## config.mk

```make
export PLATFORM = asap7
export DESIGN_NAME = mem_arbiter
export DESIGN_NICKNAME = d
export VERILOG_FILES = /design/src/rtl/mem_arbiter.sv
export SDC_FILE = /design/constraint.sdc
export NUM_CORES = 1
export LEC_CHECK = 0
export BUFFER_PORTS_ARGS = -buffer_cell BUFx2_ASAP7_75t_R
export CORE_MARGIN = 2.5
export CORE_UTILIZATION = 28
export CORNER = BC
export DETAILED_ROUTE_END_ITERATION = 12
export PLACE_DENSITY = 0.77
export SLEW_MARGIN = 25
export SYNTH_ARGS = -nofsm -noshare
export SYNTH_HDL_FRONTEND = slang
export SYNTH_SLANG_ARGS = --single-unit
```

## constraint.sdc

```tcl
# times in ps, capacitances in fF
create_clock -name clock -period 155 [get_ports clock]
set_clock_uncertainty 10 [all_clocks]
set_input_delay 23.25 -clock clock [delete_from_list [all_inputs] [get_ports clock]]
set_output_delay 23.25 -clock clock [all_outputs]
set_load 5 [all_outputs]
```

## src/rtl/mem_arbiter.sv

```systemverilog
// Two-port memory arbiter: instruction fetch and data ports share one synchronous memory.
// Data wins contention until MAX_D_STREAK consecutive data grants have starved fetch.
module mem_arbiter #(
    parameter int ADDR_W       = 16,
    parameter int DATA_W       = 16,
    parameter int MAX_D_STREAK = 4
) (
    input  logic              clock,
    input  logic              reset,
    input  logic              if_req,
    input  logic [ADDR_W-1:0] if_addr,
    output logic              if_gnt,
    output logic              if_rvalid,
    output logic [DATA_W-1:0] if_rdata,
    input  logic              d_req,
    input  logic              d_we,
    input  logic [ADDR_W-1:0] d_addr,
    input  logic [DATA_W-1:0] d_wdata,
    output logic              d_gnt,
    output logic              d_rvalid,
    output logic [DATA_W-1:0] d_rdata,
    output logic              mem_enable,
    output logic              mem_we,
    output logic [ADDR_W-1:0] mem_addr,
    output logic [DATA_W-1:0] mem_wdata,
    input  logic [DATA_W-1:0] mem_rdata
);

    localparam int STREAK_W = $clog2(MAX_D_STREAK + 1);
    localparam logic [STREAK_W-1:0] STREAK_MAX = STREAK_W'(MAX_D_STREAK);

    typedef enum logic [1:0] {
        R_NONE,
        R_IF,
        R_D
    } resp_t;

    resp_t                state;
    resp_t                state_next;
    logic [STREAK_W-1:0]  streak;
    logic [STREAK_W-1:0]  streak_next;
    logic                 at_limit;

    always_comb begin
        at_limit = (streak == STREAK_MAX);
        d_gnt    = !reset && d_req && !(if_req && at_limit);
        if_gnt   = !reset && if_req && !d_gnt;
    end

    always_comb begin
        mem_enable = if_gnt | d_gnt;
        mem_we     = 1'b0;
        mem_addr   = if_addr;
        mem_wdata  = '0;
        if (d_gnt) begin
            mem_we    = d_we;
            mem_addr  = d_addr;
            mem_wdata = d_wdata;
        end
    end

    // Streak only measures how long fetch has been kept waiting.
    always_comb begin
        streak_next = streak;
        if (if_gnt || !if_req) begin
            streak_next = '0;
        end else if (d_gnt && !at_limit) begin
            streak_next = streak + STREAK_W'(1);
        end
    end

    always_comb begin
        state_next = R_NONE;
        if (if_gnt) begin
            state_next = R_IF;
        end else if (d_gnt && !d_we) begin
            state_next = R_D;
        end
    end

    always_ff @(posedge clock) begin
        if (reset) begin
            state  <= R_NONE;
            streak <= '0;
        end else begin
            state  <= state_next;
            streak <= streak_next;
        end
    end

    // Gating with reset suppresses the response of a read granted just before reset.
    always_comb begin
        if_rvalid = (state == R_IF) && !reset;
        d_rvalid  = (state == R_D) && !reset;
        if_rdata  = mem_rdata;
        d_rdata   = mem_rdata;
    end

endmodule

```

==> impl_results.md, run 1 <==
- Clk slew on worst S/H paths: 9 ps
- Final Hold Viols: 0
- #FFs+latches synth: 5
- Syn-to-layout area delta: 79.6%
- Leak Pwr: 15.8 nW
- GR peak layer: M2
- Crit-path max FO: 17
- R2R setup slack: 10 ps
- Final WL: 504 microns
- Core area: 39.6 sq um
- Top Ports: 139
- Wl on M2: 152 microns
- Slew headroom: 92.7%
- M4 Track Usage GR: 4.99%
- Non-Filler Instances: 232
- Final setup viols: 35
- Count leader, synth: BUFx2
- Crit end category: output port
- Die height: 11.4 microns
- Reg area: 1.46 sq um
- Period Utilization, post-route: 135%
- Synth top area cells: BUFx2 21%, OA21x2 15%, AND2x2 13%
- Combinational fraction of design power: 64.0%
- DR vias/cell: 5.44
- YS warnings: 1
- VDD IR-drop max: 3350 uV
- Hold Crit Start: d_we
- Main synth FF type: DFFHQNx1
- GR Layer Usage M2: 7.46%
- Fin nets: 256
- Largest net degree at the start of global routing: 19
- Overall Power: 293 uW
- Setup WS post-layout: -54.4 ps
- CP bufs+invs: 3
- Gr usage total: 4.64%
- Min-delay worst type: in2reg
- First-pass GRT wire length: 742 microns
- Final instance area: 20.8 sq um
- Synth cell types: 18
- Die W: 11.4 microns
- Worst-case reg-to-reg path depth: 5
- Family with the most delay on the worst path: simple AND/OR/NAND/NOR gates
- FP Rows: 23
- Post-Synthesis Cells: 116
- Net Sw Frac: 34.3%
- Clock Tree Buf Depth: 2
- Root Buffer: BUFx2
- Worst path depth: 6
- Internal power: 192 uW
- Post-synth ARST share: 0%
- WS Path Type: reg2out
- FMAX: 4780 MHz
- Diode count: 0
- WL M3: 156 microns
- Crit-path cells: INVx2 -> AND4x2 -> NOR2x2 -> BUFx6f -> AO21x2 -> BUFx4f
- Syn nets: 185
- Fin util: 52.5%
- Final Max Slew Viols: 0
- Total vias in the final route: 1261
- PortBufs: 90
- Top cell type's share of synthesized area: 20.8%
- Pwr dens: 14100 nW/um^2
- Drt drc: 0
- Worst skew pair latency: 27 ps
- Drt first pass iters: 2
- Starting DRC count in detailed routing: 6
- Area of the multi-input gates: 7.28 sq um
- RSZ-0062 raised after global routing: true
- DR WL/cell: 2.17 microns
- Hold EP: state[1]$_SDFF_PP0_
- R2r endpoint: state[1]$_SDFF_PP0_
- GP Congestion: 0.544
- Dpl cell area: 18.1 sq um
- Post-synth top cells: 33 x BUFx2, 17 x AND2x2, 17 x OA21x2
- CP required: 122 ps
- Maxcap violations: 0
- Post-synthesis sequential area ratio: 12.6%
- Data arrival, critical path: 176 ps
- Dpl cells: 224
- Post-Place Worst Slack: -29.0 ps
- Full die area: 131 sq um
- Vias in the first global route: 1225
- H-tree Lvls: 1
- M4 routed WL: 91 microns
- Total CTS buffers: 3
- Sequential share of power: 17.4%
- Grt total ovfl: 0
- Fill count: 227
- RR Startpoint: streak[2]$_SDFFE_PP0P_
- Failing checks: negative setup slack
- Synth area leader: BUFx2
- Clk pwr share: 18.6%
- Synth Cell Area: 11.6 sq um
- CTS tree: done
- CP Launch Type: register
- Crit-path max cell delay: 40 ps
- Worst Hold Depth: 3
- Mean Syn Cell Area: 0.0998 sq um
- Detail Route Antenna Nets: 0
- DP HPWL: 431 microns
- Max stage delay cell, worst path: DFFHQNx1
- Final Critical Period: 209 ps
- CTS sink cnt: 5
- Initial Util: 29.3%
- Actual slew at the worst max-slew pin: 23.4 ps
- Switching power: 100 uW
- Grt M3 use: 6.09%
- Share of cells above drive strength 1: 91.4%
- Status: finished, violations left
power by group through the flow:
stage	clock network, mW	registers, mW	logic [mW]
after floorplan	0	0.0529	0.139
final	0.0545	0.0510	0.187
after detailed placement	0	0.0522	0.158
after global placement	0	0.0522	0.157
after global routing	0.0571	0.0510	0.194
after CTS	0.0543	0.0511	0.188
sequential cells by signal (all words and copies together) (netlist names):
name    cells
state       2
streak      3
through the flow:
stage	TNS (ps)	hold WS [ps]
floorplan	-866	20.0
global route	-1908	4.47
detailed placement	-905	33.6
CTS	-1719	5.04
global placement	-880	33.3
finish	-1755	4.80
routing by layer:
metal | up-vias | share of wire [%]
M1 | 490 | -
M2 | 557 | 30
M3 | 110 | 31
M4 | 89 | 18
M5 | 15 | 20
M6 | 0 | 0.60
M7 | - | 0
how the worst max path moves through the flow:
stage                           startpoint      endpoint  slack, ps
global placement    streak[2]$_SDFFE_PP0P_   mem_addr[1]        -28
floorplan           streak[2]$_SDFFE_PP0P_  mem_addr[10]        -29
CTS                 streak[2]$_SDFFE_PP0P_   mem_addr[1]        -54
detailed placement  streak[2]$_SDFFE_PP0P_   mem_addr[1]        -29
finish              streak[2]$_SDFFE_PP0P_   mem_addr[1]        -54
global route        streak[2]$_SDFFE_PP0P_  mem_wdata[4]        -59
cell families after synthesis:
family          count (synthesis)  share of synthesized area [%]
buf+inv                        45                           29.3
simple gates                   26                           21.8
xor+xnor                        2                           2.77
flops                           5                           12.6
compound gates                 38                           33.5
cell usage in the layout, fill, tap and decap left out:
cell type / netlist / routed
AND2x2: 17 / 9
AND2x4: 2 / 10
AND3x1: 4 / 4
AND4x2: 0 / 1
AO21x2: 11 / 16
BUFx2: 33 / 59
BUFx3: 1 / 17
BUFx4f: 0 / 2
BUFx6f: 4 / 30
DFFHQNx1: 5 / 5
INVx1: 6 / 6
INVx2: 1 / 1
NAND2x2: 1 / 1
NOR2x2: 1 / 1
OA211x2: 4 / 4
OA21x2: 17 / 17
OAI21x1: 1 / 1
XOR2x2: 2 / 2
tightest hold or removal path: cells and delay by family:
family	cells	cell delay, ps
buf+inv	2	15
simple gates	1	13
timing repair:
item | 4_1_cts | 5_1_grt
hold buffers | 0 | 0
endpoints found under the setup margin | 35 | 35
gates resized for setup | 88 | 2
cloned | 0 | 0
setup buffers | 3 | 1
pin swaps | 2 | 8
final cells by class:
type | count | share of cell area (%)
multi-input cells | 66 | 35.0
well taps | 46 | 6.45
repair buffers | 104 | 48.6
clock buffers | 4 | 1.40
inverters | 7 | 1.54
flip-flops and latches | 5 | 7.01
Note: power is estimated with default switching activity, not from simulation.
==> run 2: changes to the inputs <==
--- a/config.mk
+++ b/config.mk
@@ -6,9 +6,11 @@
 export NUM_CORES = 1
 export LEC_CHECK = 0
 export BUFFER_PORTS_ARGS = -buffer_cell BUFx2_ASAP7_75t_R
+export CORE_ASPECT_RATIO = 0.7
 export CORE_MARGIN = 2.5
 export CORE_UTILIZATION = 28
 export CORNER = BC
+export CTS_CLUSTER_DIAMETER = 20
 export DETAILED_ROUTE_END_ITERATION = 12
 export PLACE_DENSITY = 0.77
 export SLEW_MARGIN = 25
==> run 2 against run 1 <==
Effect of this change: the run still ends with negative setup slack unresolved; routed wire length down 2.0%; clock power fell by 2%; via count decreased by 2.8%; die area is 0.80% higher; sequential cell count unchanged; largest cell class unchanged; highest routed layer unchanged.
==> impl_results.md, run 2 (synthesis results as in run 1) <==
- Vias in the first global route: 1316
- VDD IR-drop max: 2740 uV
- Leak Pwr: 16.1 nW
- Most common cell after layout, fill and taps aside: BUFx2
- Starting DRC count in detailed routing: 4
- WL M3: 165 microns
- WS Path Type: reg2out
- H-tree Lvls: 1
- Crit path top cell by count: BUFx6f
- Data arrival, critical path: 176 ps
- FP Rows: 19
- DP HPWL: 439 microns
- Root Buffer: BUFx2
- Full die area: 132 sq um
- Gr usage total: 4.45%
- Final Hold Viols: 0
- Setup WS post-layout: -54.6 ps
- Final Critical Period: 210 ps
- Detail Route Antenna Nets: 0
- Largest net degree at the start of global routing: 17
- Status: finished, violations left
- Hold_buf cts: 0
- Drt first pass iters: 3
- Largest reg by FF count: streak
- Final instance area: 20.9 sq um
- Crit-path max cell delay: 40 ps
- CP Launch Type: register
- Die W: 12.7 microns
- Fin nets: 258
- First-pass GRT wire length: 723 microns
- Grt total ovfl: 0
- Wl on M2: 143 microns
- Top Ports: 139
- Max stage delay cell, worst path: DFFHQNx1
- Largest register FFs: 3
- Crit end category: output port
- Maxcap violations: 0
- Clk slew on worst S/H paths: 9 ps
- Worst skew pair latency: 26 ps
- Period Utilization, post-route: 135%
- Non-Filler Instances: 226
- Min-delay worst type: in2reg
- Diode count: 0
- CTS tree: done
- DR vias/cell: 5.42
- Final setup viols: 35
- Clock Tree Buf Depth: 2
- Final Max Slew Viols: 0
- Share of cells above drive strength 1: 91.5%
- Top flop regs: streak x3, state x2
- CP required: 122 ps
- DR WL/cell: 2.19 microns
- Pwr dens: 14000 nW/um^2
- Overall Power: 294 uW
- Dpl cells: 217
- Core area: 39.1 sq um
- Total CTS buffers: 3
- Final WL: 494 microns
- Failing checks: negative setup slack
- Most frequent cells in the layout: 59 x BUFx2, 31 x BUFx6f, 17 x OA21x2
- Post-Place Worst Slack: -33.5 ps
- Slew headroom: 93.1%
- RSZ-0062 raised after global routing: true
- Syn-to-layout area delta: 80.8%
- GP Congestion: 0.491
- Die height: 10.4 microns
- FMAX: 4770 MHz
- Initial Util: 29.6%
- CTS sink cnt: 5
- Crit-path max FO: 12
- Actual slew at the worst max-slew pin: 22.0 ps
- TNS Setup: -1750 ps
- Total vias in the final route: 1226
- Crit-path cells: INVx2 -> AND4x2 -> NOR2x2 -> BUFx6f -> AO21x2 -> BUFx6f
- PortBufs: 90
- M4 routed WL: 102 microns
- Drt drc: 0
- Dpl cell area: 17.8 sq um
run 2: cell types whose count changed in the layout (fill, tap and decap cells not counted):
cell    before  now
BUFx3       17   13
BUFx4f       2    7
BUFx6f      30   31
run 2: repair_timing:
action / CTS / global route
setup endpoints to repair: 35 / 35
setup buffers: 3 / 1
resized for setup: 70 / 30
pin swaps: 0 / 1
gates cloned: 0 / 1
run 2: final cells by class:
type                            instances  area, sq um
Sequential cell                         5         1.46
Timing Repair Buffer                  106         10.5
Tap cell                               38         1.11
Inverter                                7        0.321
Fill cell                             227         18.1
Clock buffer                            4        0.292
Multi-Input combinational cell         66         7.28
run 2: metrics by stage:
stage / hold WS (ps) / utilization, %
after floorplan: 20.0 / -
after global placement: 33.2 / 45.7
after detailed placement: 33.5 / 45.7
after CTS: 4.51 / 51.3
after global routing: 5.35 / 53.6
final: 5.81 / 53.6
run 2: worst paths after layout:
kind	from	cells after the start	endpoint	slack (ps)
hold reg to reg	streak[2]$_SDFFE_PP0P_	3	state[0]$_SDFF_PP0_	57
setup / recovery	streak[2]$_SDFFE_PP0P_	6	mem_addr[12]	-55
hold / removal	d_we	3	state[1]$_SDFF_PP0_	6
setup reg to reg	streak[2]$_SDFFE_PP0P_	5	state[1]$_SDFF_PP0_	11
run 2: worst max-delay path: cells and delay by family, from the launching register on:
| kind | cells | cell delay, ps |
|---|---|---|
| flip-flops | 1 | 40 |
| AO/OA/AOI/OAI | 1 | 19 |
| AND/OR/NAND/NOR | 2 | 46 |
| buffers and inverters | 3 | 41 |
run 2: report_power, final:
group | leakage [nW] | internal (mW) | total (mW) | switching [mW]
logic | 15.1 | 0.110 | 0.190 | 0.0791
registers | 0.818 | 0.0504 | 0.0511 | 0.000694
clock network | 0.174 | 0.0338 | 0.0534 | 0.0197
total | 16.1 | 0.195 | 0.294 | 0.0995
run 2: per-layer routing:
metal	track usage, %	vias up	share of wire [%]
M7	0	-	0
M6	0.181	0	0.20
M5	4.78	12	16
M4	5.07	86	21
M3	6.48	104	33
M2	6.36	530	29
M1	-	494	-
